<file path="src/rtl/mult_share_pkg.sv">
// Shared types and widths for the shared-multiplier controller.
// Operand/product widths, settle-counter sizing and the controller state encoding.
package mult_share_pkg;
  localparam int OPW        = 4;
  localparam int PRODW      = 8;
  localparam int SETTLE_MAX = 15;
  localparam int CNTW       = 4;

  typedef enum logic [1:0] {
    IDLE = 2'd0,
    CALC = 2'd1,
    RESP = 2'd2
  } state_t;
endpackage

</file>
<file path="src/rtl/mult.sv">
// Combinational unsigned 4x4 multiplier with bit-level ports.
// Zero latency; no flow control, the caller holds operands stable.
module mult (
  input  logic A0,
  input  logic A1,
  input  logic A2,
  input  logic A3,
  input  logic B0,
  input  logic B1,
  input  logic B2,
  input  logic B3,
  output logic product0,
  output logic product1,
  output logic product2,
  output logic product3,
  output logic product4,
  output logic product5,
  output logic product6,
  output logic product7
);
  logic [7:0] a_ext;
  logic [7:0] b_ext;
  logic [7:0] p;

  assign a_ext = {4'b0000, A3, A2, A1, A0};
  assign b_ext = {4'b0000, B3, B2, B1, B0};
  assign p     = a_ext * b_ext;

  assign {product7, product6, product5, product4,
          product3, product2, product1, product0} = p;
endmodule

</file>
<file path="src/rtl/mult_rr_arb2.sv">
// Two-way round-robin grant: one-hot ready for whichever requester is owed the slot.
// Combinational; grants nothing while the accept window is closed.
module mult_rr_arb2 (
  input  logic       valid0,
  input  logic       valid1,
  input  logic       last_grant,
  input  logic       window_open,
  output logic [1:0] grant
);
  always_comb begin
    grant = 2'b00;
    if (window_open) begin
      if (valid0 && valid1) begin
        grant = last_grant ? 2'b01 : 2'b10;
      end else begin
        grant = {valid1, valid0};
      end
    end
  end
endmodule

</file>
<file path="src/rtl/mult_share_ctrl.sv">
// Shares one combinational multiplier between two requesters; product returned SETTLE_CYCLES edges after accept.
// A held response blocks new accepts; a response handshake can accept the next pair on the same edge.
module mult_share_ctrl
  import mult_share_pkg::*;
#(
  parameter int SETTLE_CYCLES = 2
) (
  input  logic             clk,
  input  logic             rst,
  input  logic             req0_valid,
  output logic             req0_ready,
  input  logic [OPW-1:0]   req0_a,
  input  logic [OPW-1:0]   req0_b,
  input  logic             req1_valid,
  output logic             req1_ready,
  input  logic [OPW-1:0]   req1_a,
  input  logic [OPW-1:0]   req1_b,
  output logic             rsp_valid,
  input  logic             rsp_ready,
  output logic             rsp_id,
  output logic [PRODW-1:0] rsp_product,
  output logic             busy
);
  state_t            state_q, state_d;
  logic [CNTW-1:0]   cnt_q, cnt_d;
  logic [OPW-1:0]    op_a_q, op_a_d;
  logic [OPW-1:0]    op_b_q, op_b_d;
  logic [PRODW-1:0]  prod_q, prod_d;
  logic              tag_q, tag_d;
  logic              id_q, id_d;
  logic              last_grant_q, last_grant_d;

  logic              window_open;
  logic [1:0]        grant;
  logic              accept;
  logic              sel;
  logic [PRODW-1:0]  mult_p;

  assign window_open = !rst && ((state_q == IDLE) || ((state_q == RESP) && rsp_ready));

  mult_rr_arb2 u_arb (
    .valid0      (req0_valid),
    .valid1      (req1_valid),
    .last_grant  (last_grant_q),
    .window_open (window_open),
    .grant       (grant)
  );

  assign req0_ready = grant[0];
  assign req1_ready = grant[1];
  assign accept     = (req0_valid & grant[0]) | (req1_valid & grant[1]);
  assign sel        = grant[1];

  // Multiplier sees only registered operands, so its output is stable through the settle window.
  mult u_mult (
    .A0       (op_a_q[0]),
    .A1       (op_a_q[1]),
    .A2       (op_a_q[2]),
    .A3       (op_a_q[3]),
    .B0       (op_b_q[0]),
    .B1       (op_b_q[1]),
    .B2       (op_b_q[2]),
    .B3       (op_b_q[3]),
    .product0 (mult_p[0]),
    .product1 (mult_p[1]),
    .product2 (mult_p[2]),
    .product3 (mult_p[3]),
    .product4 (mult_p[4]),
    .product5 (mult_p[5]),
    .product6 (mult_p[6]),
    .product7 (mult_p[7])
  );

  always_comb begin
    state_d      = state_q;
    cnt_d        = cnt_q;
    op_a_d       = op_a_q;
    op_b_d       = op_b_q;
    prod_d       = prod_q;
    tag_d        = tag_q;
    id_d         = id_q;
    last_grant_d = last_grant_q;

    if (accept) begin
      op_a_d       = sel ? req1_a : req0_a;
      op_b_d       = sel ? req1_b : req0_b;
      tag_d        = sel;
      last_grant_d = sel;
      cnt_d        = CNTW'(SETTLE_CYCLES - 1);
    end

    case (state_q)
      IDLE: begin
        if (accept) state_d = CALC;
      end
      CALC: begin
        if (cnt_q != '0) begin
          cnt_d = cnt_q - 1'b1;
        end else begin
          prod_d  = mult_p;
          id_d    = tag_q;
          state_d = RESP;
        end
      end
      RESP: begin
        if (rsp_ready) state_d = accept ? CALC : IDLE;
      end
      default: state_d = IDLE;
    endcase
  end

  always_ff @(posedge clk) begin
    if (rst) begin
      state_q      <= IDLE;
      cnt_q        <= '0;
      op_a_q       <= '0;
      op_b_q       <= '0;
      prod_q       <= '0;
      tag_q        <= 1'b0;
      id_q         <= 1'b0;
      last_grant_q <= 1'b1;
    end else begin
      state_q      <= state_d;
      cnt_q        <= cnt_d;
      op_a_q       <= op_a_d;
      op_b_q       <= op_b_d;
      prod_q       <= prod_d;
      tag_q        <= tag_d;
      id_q         <= id_d;
      last_grant_q <= last_grant_d;
    end
  end

  assign rsp_valid   = (state_q == RESP);
  assign rsp_id      = id_q;
  assign rsp_product = prod_q;
  assign busy        = (state_q != IDLE);
endmodule

</file>
<file path="config.mk">
export PLATFORM = asap7
export DESIGN_NAME = mult_share_ctrl
export DESIGN_NICKNAME = d
export VERILOG_FILES = /design/src/rtl/mult_share_pkg.sv /design/src/rtl/mult.sv /design/src/rtl/mult_rr_arb2.sv /design/src/rtl/mult_share_ctrl.sv
export SDC_FILE = /design/constraint.sdc
export NUM_CORES = 1
export LEC_CHECK = 0
export ABC_AREA = 1
export BUFFER_PORTS_ARGS = -buffer_cell BUFx2_ASAP7_75t_R
export CAP_MARGIN = 25
export CELL_PAD_IN_SITES_DETAIL_PLACEMENT = 0
export CELL_PAD_IN_SITES_GLOBAL_PLACEMENT = 1
export CORE_MARGIN = 1
export CORE_UTILIZATION = 25
export CORNER = TC
export CTS_CLUSTER_DIAMETER = 15
export DETAILED_ROUTE_END_ITERATION = 7
export MAX_ROUTING_LAYER = M5
export PLACE_DENSITY = 0.59
export REMOVE_ABC_BUFFERS = 1
export SLEW_MARGIN = 40
export SYNTH_ARGS = -nofsm -noshare
export SYNTH_HDL_FRONTEND = slang
export SYNTH_SLANG_ARGS = --single-unit
</file>
<file path="constraint.sdc">
# times in ps, capacitances in fF
create_clock -name clk -period 560 [get_ports clk]
set_input_delay 56 -clock clk [delete_from_list [all_inputs] [get_ports clk]]
set_output_delay 56 -clock clk [all_outputs]
set_load 0.5 [all_outputs]
</file>
==> results.yml, run 1 <==
status:
  status: "finished, final reports clean"
worst_setup_path:
  timing.setup.critical_path_class: "flop to flop"
  worstPathMaxFanout: 5
  critPathMaxStageDelay_ps: 84
  worst-path-buf-inv: 2
  crit_chain: "NOR2x2 -> NOR2x2 -> AO21x1 -> XOR2x2 -> FAx1 -> INVx1 -> FAx1 -> INVx1 -> OAI21x1 -> AOI21x1 -> NAND2x1 -> AOI21x1"
  worst_ep_arrival_ps: 435
  critical_path_source_type: "flop"
  crit_path_leading_delay_family: "adder cells"
  endpoint_kind: "flop"
  crit_path_max_delay_cell_type: "DFFHQNx1_ASAP7_75t_R"
  crit_required_ps: 599
power_and_ir_drop:
  internal_power_uw: 95.8
  power_density_nw_per_um2: 4410
  leakage_nw: 25.8
  vdd_drop_max_uv: 2480
  p_comb_share_pct: 22.6
  pwr-share-clk_pct: 30.2
  sw_frac_of_total_pct: 28.1
  switching_component_of_the_power_uw: 37.4
  p_seq_share_pct: 47.3
global_route:
  gr-total-overflow: 0
  first_global_vias: 1658
  tot_gr_track_use_pct: 5.00
  pin_count_of_the_biggest_net_entering_global_routing: 19
  grt_first_pass_wirelength_um: 745
drt:
  route.vias.total: 1666
  remaining_drc_errors: 0
  drt-pass1-iter-count: 2
  route.detailed.vias_per_inst: 5.16
  detail-route-antenna-nets: 0
  dr_wl_m3_um: 190
  routedWlPerCell_um: 1.35
  total_wirelength_of_the_detailed_routed_design_um: 437
  first_drt_iteration_drcs: 27
  m4RoutedLength_um: 16
  drt-m2-wl_um: 218
synthesis:
  ys_seq_elements: 25
  count_of_warnings_emitted_by_yosys: 1
  synthesized_instance_count: 218
  synthesis.area_um2: 25.3
  sequential_share_of_the_synthesized_area_pct: 28.8
  postSynthAreaPerCell_um2: 0.116
  yosys.cell_types.count: 27
clock_tree:
  post_cts_resize_count: 0
  clock_sink_count: 25
  clock_root_buffer: "BUFx2_ASAP7_75t_R"
  insertion_delay_ps: 52
  post_cts.repair.setup_buffers: 0
  tritoncts: "built"
  holdBufCountCts: 0
  clkTransAtPathRegs_ps: 46
  htree_num_levels: 1
  clockBufferDepth: 2
  cts-buffers-inserted: 3
die:
  design.die.area_um2: 145
  placementRows: 36
  pin_count: 34
  die_span_in_x_um: 12.1
  fp.dieH_um: 12.1
  floorplan.initialDensity_pct: 26.1
  fp.coreArea_um2: 97.1
placed_design:
  routability_driven_placement_congestion_ratio: 0.512
  post_dp_cell_area_um2: 29.5
  detailed_place_hpwl_um: 366
  port_buffers: 33
cells_and_area:
  postLayoutCoreUtil_pct: 31.1
  final_layout_size_suffix_gt1_share_pct: 32.7
  area_delta_synth_final_pct: 19.2
  layout.filler_cells: 479
  layout.cell_area.non_filler_um2: 30.2
  antenna-diode-count: 0
  final_net_count: 276
job:
  cap_violations: 0
worst_hold_path:
  type_of_the_worst_min_delay_path: "primary input to flop"
sta:
  final.setup_skew_ps: 5.37
  unrepaired_setup_endpoints_after_global_routing: "false"
  max_slew.worst_pin.slew_ps: 86.2
  finalSetupTns_ps: 0
  timing.max_slew.rel_slack_pct: 73.1
  final.period_utilization_pct: 70.6
  finalHoldViolations: 0
  setup_viol: 0
  final_max_slew_viol_count: 0
  post-route-min-period_ps: 396
  max_freq_mhz: 2530
[per-layer routing]
metal  vias up  global-route usage, %  share of wire (%)
M3          46                   6.82                 43
M7           -                      -                  0
M1         757                      -                  -
M6           0                      -                  0
M4           9                   1.19                3.7
M2         854                   9.68                 50
M5           0                   1.12                2.7
[flip-flops by register name, indices dropped and copies added, names as in the netlist]
signal	flops
op_a_q	4
tag_q	1
rsp_product	8
rsp_id	1
cnt_q	4
state_q	2
op_b_q	4
last_grant_q	1
[synth_stat cells, drive strengths merged]
| library cell | n | area [um2] |
|---|---|---|
| NAND3 | 2 | 0.321 |
| XOR2 | 7 | 1.12 |
| OR2 | 2 | 0.175 |
| AO221 | 7 | 1.04 |
| AOI21 | 14 | 1.63 |
| XNOR2 | 1 | 0.160 |
| AO32 | 2 | 0.233 |
| AND3 | 1 | 0.0875 |
| OA21 | 6 | 0.612 |
| OA211 | 5 | 0.583 |
| AOI221 | 1 | 0.204 |
| OAI21 | 9 | 1.05 |
| OR3 | 4 | 0.350 |
| AO21 | 17 | 1.49 |
| INV | 45 | 2.01 |
| DFFHQN | 25 | 7.29 |
| NOR2 | 33 | 3.24 |
| NAND2 | 17 | 1.55 |
| FA | 3 | 0.612 |
| AND2 | 13 | 1.25 |
| BUF | 4 | 0.306 |
[final timing paths]
check,from,to,slack (ps),cells past startpoint
min,req1_b[1],op_b_q[1],36,4
max reg2reg,op_a_q[1],rsp_product[6],164,12
max,op_a_q[1],rsp_product[6],164,12
min reg2reg,rsp_product[3],rsp_product[3],52,1
[kinds of logic after synthesis]
logic type                 Yosys count  share of synthesized area, %
adders and majority gates            3                          2.42
and+or+nand+nor                     72                          27.5
buffers and inverters               49                          9.16
DFF                                 25                          28.8
xor gates and xnor gates             8                          5.07
AOI/OAI and AO/OA                   61                          27.0
[area by class of cell]
| class | instances | area, um2 | share of cell area, % |
|---|---|---|---|
| multi-input cells | 144 | 15.7 | 52.1 |
| flip-flops and latches | 25 | 7.29 | 24.2 |
| inverters | 45 | 2.01 | 6.67 |
| repair buffers | 33 | 2.41 | 7.97 |
| well taps | 72 | 2.10 | 6.96 |
| clock buffers | 4 | 0.656 | 2.17 |
[layout by cell type (no fill, tap or decap), drive strengths merged]
cell type,count
INV,45
BUF,37
NOR2,33
DFFHQN,25
AO21,17
NAND2,17
AOI21,14
AND2,13
OAI21,9
XOR2,7
AO221,7
OA21,6
OA211,5
OR3,4
FA,3
OR2,2
NAND3,2
AO32,2
AOI221,1
AND3,1
XNOR2,1
[tightest hold or removal path, stage by stage]
cell and delay [ps]:
BUFx2_ASAP7_75t_R 15, NAND2x1_ASAP7_75t_R 10, AO221x1_ASAP7_75t_R 22, INVx1_ASAP7_75t_R 7
[power by group through the flow]
stage | combinational (mW) | sequential (mW) | clock (mW)
3_3_place_gp | 0.0306 | 0.0654 | 0
3_5_place_dp | 0.0306 | 0.0655 | 0
2_1_floorplan | 0.0231 | 0.0648 | 0
6_report | 0.0301 | 0.0629 | 0.0402
5_1_grt | 0.0323 | 0.0633 | 0.0428
4_1_cts | 0.0306 | 0.0630 | 0.0414
[metrics by stage]
step                      total power [mW]  hold slack (ps)  std cells  setup slack, ps
after CTS                            0.135             33.0        323              161
after floorplan                     0.0879             51.4        214              184
after global placement              0.0960             53.3        319              172
after detailed placement            0.0960             54.1        319              167
after global routing                 0.138             33.5        323              140
final                                0.133             35.7        323              164
No activity file was read; power rests on OpenSTA's default activity.
==> inputs of run 2 (changes only) <==
Settings changed: PLACE_DENSITY 0.59 to 0.61.
Clock period 560 ps to 360 ps, I/O delays scaled along.
==> run 2 against run 1 <==
Maximum frequency is 12% higher; cell count is 6.5% higher; critical endpoint unchanged; hold slack worse by 19 ps; sequential power is 53% higher; register-to-register slack worse by 160 ps; non-clock buffer count is 21 higher; wire length is 1.6% higher; sequential cell count stayed put; critical path depth is 1 lower; critical path type unchanged; total power is 49% higher.
==> results.yml, run 2 (synthesis gave the netlist of run 1 again) <==
worst_hold_path:
  type_of_the_worst_min_delay_path: "primary input to flop"
  hold_end: "op_b_q[1]"
  min-delay-start: "req1_b[1]"
  whs_path_depth: 4
sta:
  max_slew.worst_pin.slew_ps: 77.6
  finalHoldViolations: 0
  fin_hold_ws_ps: 17.1
  timing.max_slew.rel_slack_pct: 75.7
  max_freq_mhz: 2820
  finalSetupTns_ps: 0
  post-route-min-period_ps: 354
  setup_viol: 0
  unrepaired_setup_endpoints_after_global_routing: "true"
  final.period_utilization_pct: 98.4
  final_max_slew_viol_count: 0
  final.setup_skew_ps: 4.60
drt:
  route.detailed.vias_per_inst: 5.04
  remaining_drc_errors: 0
  total_wirelength_of_the_detailed_routed_design_um: 444
  drt-pass1-iter-count: 4
  routedWlPerCell_um: 1.29
  drt-m2-wl_um: 226
  route.vias.total: 1733
  detail-route-antenna-nets: 0
  dr_wl_m3_um: 185
  m4RoutedLength_um: 19
  first_drt_iteration_drcs: 28
clock_tree:
  clock_sink_count: 25
  clkTransAtPathRegs_ps: 45
  insertion_delay_ps: 51
  htree_num_levels: 1
  tritoncts: "built"
  clock_root_buffer: "BUFx2_ASAP7_75t_R"
  clockBufferDepth: 2
  cts-buffers-inserted: 3
global_route:
  gr-total-overflow: 0
  grt_util_m2_pct: 9.94
  grt.busiest_layer: "M2"
  grt_first_pass_wirelength_um: 748
  tot_gr_track_use_pct: 5.04
  gr-usage-m4_pct: 1.06
  groute.layer.m3.usage_pct: 6.63
  first_global_vias: 1693
  pin_count_of_the_biggest_net_entering_global_routing: 19
cells_and_area:
  layout.cells.most_common_list: "INVx1_ASAP7_75t_R (42), BUFx2_ASAP7_75t_R (36), NOR2x1_ASAP7_75t_R (25), DFFHQNx1_ASAP7_75t_R (25), BUFx3_ASAP7_75t_R (20)"
  mostFrequentLayoutCell: "INVx1_ASAP7_75t_R"
  antenna-diode-count: 0
  largest_register_ffs: 8
  final_net_count: 297
  area_delta_synth_final_pct: 26.2
  final_layout_size_suffix_gt1_share_pct: 38.6
  layout.filler_cells: 497
worst_setup_path:
  timing.rr.start: "op_b_q[3]"
  reg2reg_to: "rsp_product[6]"
  worstPathMaxFanout: 4
  endpoint_kind: "flop"
  critical_path_source_type: "flop"
  reg2reg_slack_ps: 6
  worst_ep_arrival_ps: 393
  timing.setup.critical_path_class: "flop to flop"
  crit_required_ps: 399
  worst-r2r-cell-count: 11
power_and_ir_drop:
  vdd_drop_max_uv: 1370
  power_density_nw_per_um2: 6220
  leakage_nw: 29.1
placed_design:
  routability_driven_placement_congestion_ratio: 0.528
  port_buffers: 33
  detailed_place_hpwl_um: 378
die:
  pin_count: 34
  die_span_in_x_um: 12.1
  placementRows: 36
  fp.dieH_um: 12.1
  floorplan.initialDensity_pct: 26.1
  design.die.area_um2: 145
  fp.coreArea_um2: 97.1
job:
  cap_violations: 0
status:
  status: "finished, final reports clean"
## run 2: cell types whose count changed in the layout (fill, tap and decap cells not counted)
cell                previous run  this run
BUFx10_ASAP7_75t_R             0         1
NOR2x1_ASAP7_75t_R            27        25
NOR2x2_ASAP7_75t_R             6         8
BUFx6f_ASAP7_75t_R             0         1
BUFx3_ASAP7_75t_R              0        20
BUFx24_ASAP7_75t_R             1         0
## run 2: per-layer routing
layer,vias to the layer above,part of all wire (%)
M1,799,-
M2,879,51
M3,43,42
M4,12,4.3
M5,0,2.7
M6,0,0
M7,-,0
## run 2: worst max-delay path, stage by stage, from the launching register on
cell and delay (ps):
DFFHQNx1_ASAP7_75t_R 78, NOR2x2_ASAP7_75t_R 21, NOR2x2_ASAP7_75t_R 13, AO21x1_ASAP7_75t_R 24, XOR2x2_ASAP7_75t_R 35, FAx1_ASAP7_75t_R 40
INVx1_ASAP7_75t_R 22, FAx1_ASAP7_75t_R 41, AOI21x1_ASAP7_75t_R 25, OAI21x1_ASAP7_75t_R 17, AOI21x1_ASAP7_75t_R 12, AOI21x1_ASAP7_75t_R 13
## run 2: power breakdown
part           internal, mW  leakage [nW]  switching [mW]
Sequential           0.0903          5.58         0.00607
Combinational        0.0285          23.1          0.0273
Clock                0.0203         0.512          0.0261
## run 2: cell type report
cell class / instances / area [um2] / area share [%]
well taps: 72 / 2.10 / 6.57
multi-input cells: 144 / 15.8 / 49.5
inverters: 45 / 2.01 / 6.30
clock buffers: 4 / 0.423 / 1.32
flip-flops and latches: 25 / 7.29 / 22.8
repair buffers: 54 / 4.30 / 13.5
## run 2: metrics by stage
| stage | cell area (um2) | util, % | cells | setup slack [ps] | total power [mW] |
|---|---|---|---|---|---|
| 2_1_floorplan | 25.0 | - | 214 | -16.4 | 0.137 |
| 3_3_place_gp | 31.0 | 31.9 | 335 | 1.25 | 0.155 |
| 3_5_place_dp | 31.0 | 31.9 | 335 | -0.690 | 0.155 |
| 4_1_cts | 31.4 | 32.3 | 339 | -0.0261 | 0.199 |
| 5_1_grt | 31.9 | 32.9 | 344 | -14.3 | 0.206 |
| 6_report | 31.9 | 32.9 | 344 | 5.84 | 0.199 |
## run 2: repair_timing
item	4_1_cts	5_1_grt
pin swaps	3	3
gates resized for setup	0	2
setup buffers	0	5
setup endpoints to repair	2	4
hold buffers	0	0
## run 2: worst max-delay path by stage
stage / depth (start not counted) / start / slack (ps) / endpoint
floorplan: 12 / op_a_q[1] / -16 / rsp_product[6]
global placement: 10 / op_b_q[3] / 1 / rsp_product[6]
detailed placement: 11 / op_a_q[1] / -0.7 / rsp_product[6]
CTS: 11 / op_b_q[3] / -0.03 / rsp_product[6]
global route: 11 / op_b_q[3] / -14 / rsp_product[6]
finish: 11 / op_b_q[3] / 6 / rsp_product[6]
==> inputs of run 3 (changes only) <==
Settings changed: ABC_AREA 1 to default, PLACE_DENSITY 0.61 to 0.6.
==> run 3 against run 2 <==
The flow now finishes with violations (negative setup slack); register-to-register slack lost 54 ps; maximum frequency shrank 13%; sequential power shrank 0.4%; combinational power rose by 26%; critical path type unchanged; largest cell class unchanged; sequential cell count did not move; cell count shrank 1.5%; critical path depth did not move; clock skew up 0.39 ps; die area is 4.7% higher.
==> results.yml, run 3 <==
worst_setup_path:
  worst_ep_arrival_ps: 449
  crit_required_ps: 401
  timing.setup.critical_path_class: "flop to flop"
  path_depth: 11
  crit_path_leading_delay_family: "XOR/XNOR gates"
  worst_path_most_repeated_cell: "XNOR2x2_ASAP7_75t_R"
  timing.rr.start: "op_a_q[0]"
  reg2reg_slack_ps: -48
  crit_chain: "OR2x2 -> XNOR2x2 -> XNOR2x2 -> FAx1 -> INVx1 -> FAx1 -> BUFx3 -> XNOR2x2 -> XNOR2x2 -> NAND2x1 -> OA211x2"
  worst-r2r-cell-count: 11
  critPathMaxStageDelay_ps: 62
  endpoint_kind: "flop"
  worst-path-buf-inv: 2
  crit_path_max_delay_cell_type: "DFFHQNx1_ASAP7_75t_R"
  worstPathMaxFanout: 3
  reg2reg_to: "rsp_product[4]"
  critical_path_source_type: "flop"
power_and_ir_drop:
  finalPower_uw: 230
  vdd_drop_max_uv: 2170
  p_seq_share_pct: 41.8
  p_comb_share_pct: 30.5
  internal_power_uw: 164
  sw_frac_of_total_pct: 28.5
  power_density_nw_per_um2: 7060
  switching_component_of_the_power_uw: 65.5
  leakage_nw: 31.3
  pwr-share-clk_pct: 27.7
die:
  placementRows: 37
  fp.coreArea_um2: 102
  pin_count: 34
  fp.dieH_um: 12.3
  die_span_in_x_um: 12.3
  design.die.area_um2: 152
  floorplan.initialDensity_pct: 26.1
drt:
  total_wirelength_of_the_detailed_routed_design_um: 477
  detail-route-antenna-nets: 0
  drt-m2-wl_um: 237
  remaining_drc_errors: 0
  dr_wl_m3_um: 206
  route.vias.total: 1897
  drt-pass1-iter-count: 3
  routedWlPerCell_um: 1.41
  first_drt_iteration_drcs: 48
  route.detailed.vias_per_inst: 5.60
  m4RoutedLength_um: 19
global_route:
  first_global_vias: 1792
  grt_first_pass_wirelength_um: 790
  pin_count_of_the_biggest_net_entering_global_routing: 21
  gr-total-overflow: 0
  tot_gr_track_use_pct: 5.05
synthesis:
  synth_top_flop_cell: "DFFHQNx1_ASAP7_75t_R"
  sequential_share_of_the_synthesized_area_pct: 27.3
  yosys.cell_types.count: 39
  cell_types_with_the_highest_counts_after_synthesis: "INVx1_ASAP7_75t_R (26), DFFHQNx1_ASAP7_75t_R (25), NAND2x1_ASAP7_75t_R (18), OA211x2_ASAP7_75t_R (18), NOR2x1_ASAP7_75t_R (15)"
  synth_async_reset_ratio_pct: 0
  netlist_top_cells_area: "DFFHQNx1_ASAP7_75t_R (27%), OA211x2_ASAP7_75t_R (7.9%), NAND2x1_ASAP7_75t_R (5.9%)"
  ys_seq_elements: 25
  count_of_warnings_emitted_by_yosys: 1
  yosysMostFrequentCell: "INVx1_ASAP7_75t_R"
  synthesis.area_um2: 26.7
  share_of_the_synthesized_area_in_the_top_cell_type_pct: 27.3
  synth_area_leader_cell: "DFFHQNx1_ASAP7_75t_R"
  postSynthAreaPerCell_um2: 0.121
  synthesized_instance_count: 220
worst_hold_path:
  min-delay-start: "rsp_ready"
  hold_end: "state_q[1]"
  whs_path_depth: 3
  type_of_the_worst_min_delay_path: "primary input to flop"
clock_tree:
  clock_root_buffer: "BUFx2_ASAP7_75t_R"
  htree_num_levels: 1
  clkTransAtPathRegs_ps: 48
  tritoncts: "built"
  cts-buffers-inserted: 3
  clock_sink_count: 25
  insertion_delay_ps: 52
  post_cts_resize_count: 0
  clockBufferDepth: 2
cells_and_area:
  antenna-diode-count: 0
  layout.filler_cells: 528
  area_delta_synth_final_pct: 21.8
  final_net_count: 290
  final_layout_size_suffix_gt1_share_pct: 47.5
  layout.cells.most_common_list: "BUFx2_ASAP7_75t_R (37), INVx1_ASAP7_75t_R (26), DFFHQNx1_ASAP7_75t_R (25)"
  largest_register_ffs: 8
  mostFrequentLayoutCell: "BUFx2_ASAP7_75t_R"
sta:
  timing.final.ws_setup_ps: -48.2
  setup_viol: 4
  final.period_utilization_pct: 113
  post-route-min-period_ps: 408
  finalSetupTns_ps: -119
  fin_hold_ws_ps: 7.12
  unrepaired_setup_endpoints_after_global_routing: "true"
  max_slew.worst_pin.slew_ps: 159
  final.setup_skew_ps: 4.99
  final_max_slew_viol_count: 0
  timing.max_slew.rel_slack_pct: 50.4
  max_freq_mhz: 2450
  finalHoldViolations: 0
status:
  violated_checks: "negative setup slack"
  status: "finished, violations left"
placed_design:
  port_buffers: 33
  post-place-ws_ps: -53.6
  routability_driven_placement_congestion_ratio: 0.552
  detailed_place_hpwl_um: 387
job:
  cap_violations: 0
==> run 3: cell count changes in the layout (fill, tap and decap cells not counted), sizes merged, moves of 5 or more <==
cell / before / now
OA211: 5 / 18
OR3: 4 / 11
AO221: 7 / 0
XOR2: 7 / 1
OR2: 2 / 7
XNOR2: 1 / 9
AOI21: 14 / 4
NOR2: 33 / 15
OAI21: 9 / 4
INV: 45 / 28
==> run 3: what timing repair did <==
item                                   4_1_cts  5_1_grt
setup buffers                                3        2
pin swaps                                   10       10
endpoints found under the hold margin        1        0
gates cloned                                 0        0
setup endpoints to repair                    5        5
hold buffers                                 1        0
==> run 3: stage by stage <==
step                utilization, %  instances  area [um2]
global placement              30.7        330        31.5
finish                        31.7        339        32.5
CTS                           31.7        338        32.5
detailed placement            30.7        330        31.5
floorplan                        -        203        25.1
global route                  31.7        339        32.5
==> run 3: cells by family after synthesis <==
logic type,synth area share (%)
and+or+nand+nor,27.7
buffers and inverters,11.0
DFF,27.3
xor gates and xnor gates,6.06
adders and majority gates,3.27
AOI/OAI and AO/OA,24.7
==> run 3: area by class of cell <==
type / instances / area (um2) / share of cell area (%)
Multi-Input combinational cell: 150 / 16.5 / 50.7
Sequential cell: 25 / 7.29 / 22.4
Timing Repair Buffer: 58 / 4.64 / 14.2
Tap cell: 74 / 2.16 / 6.63
Inverter: 28 / 1.31 / 4.03
Clock buffer: 4 / 0.656 / 2.02
==> run 3: metal layers <==
layer / vias up / part of all wire, % / GRT usage (%)
M7: - / 0 / -
M6: 0 / 0 / -
M5: 0 / 2.7 / 1.31
M4: 14 / 4.0 / 0.688
M3: 59 / 43 / 6.82
M2: 1001 / 50 / 10.2
M1: 823 / - / -
==> run 3: tightest hold or removal path: cells and delay by family <==
family | cells | cell delay, ps
AND/OR/NAND/NOR | 1 | 19
buffers and inverters | 1 | 15
AO/OA/AOI/OAI | 1 | 10
==> run 3: worst max-delay path by stage <==
stage,endpoint,slack (ps),startpoint
finish,rsp_product[4],-48,op_a_q[0]
global route,rsp_product[4],-65,op_a_q[0]
CTS,rsp_product[4],-53,op_a_q[0]
detailed placement,rsp_product[6],-54,op_a_q[0]
global placement,rsp_product[6],-49,op_a_q[0]
floorplan,rsp_product[6],-167,op_a_q[2]
==> run 3: power by group through the flow <==
stage | logic (mW) | clock network, mW | registers, mW
2_1_floorplan | 0.0423 | 0 | 0.105
3_3_place_gp | 0.0684 | 0 | 0.0999
3_5_place_dp | 0.0687 | 0 | 0.0998
4_1_cts | 0.0702 | 0.0653 | 0.0960
5_1_grt | 0.0740 | 0.0670 | 0.0964
6_report | 0.0701 | 0.0636 | 0.0959
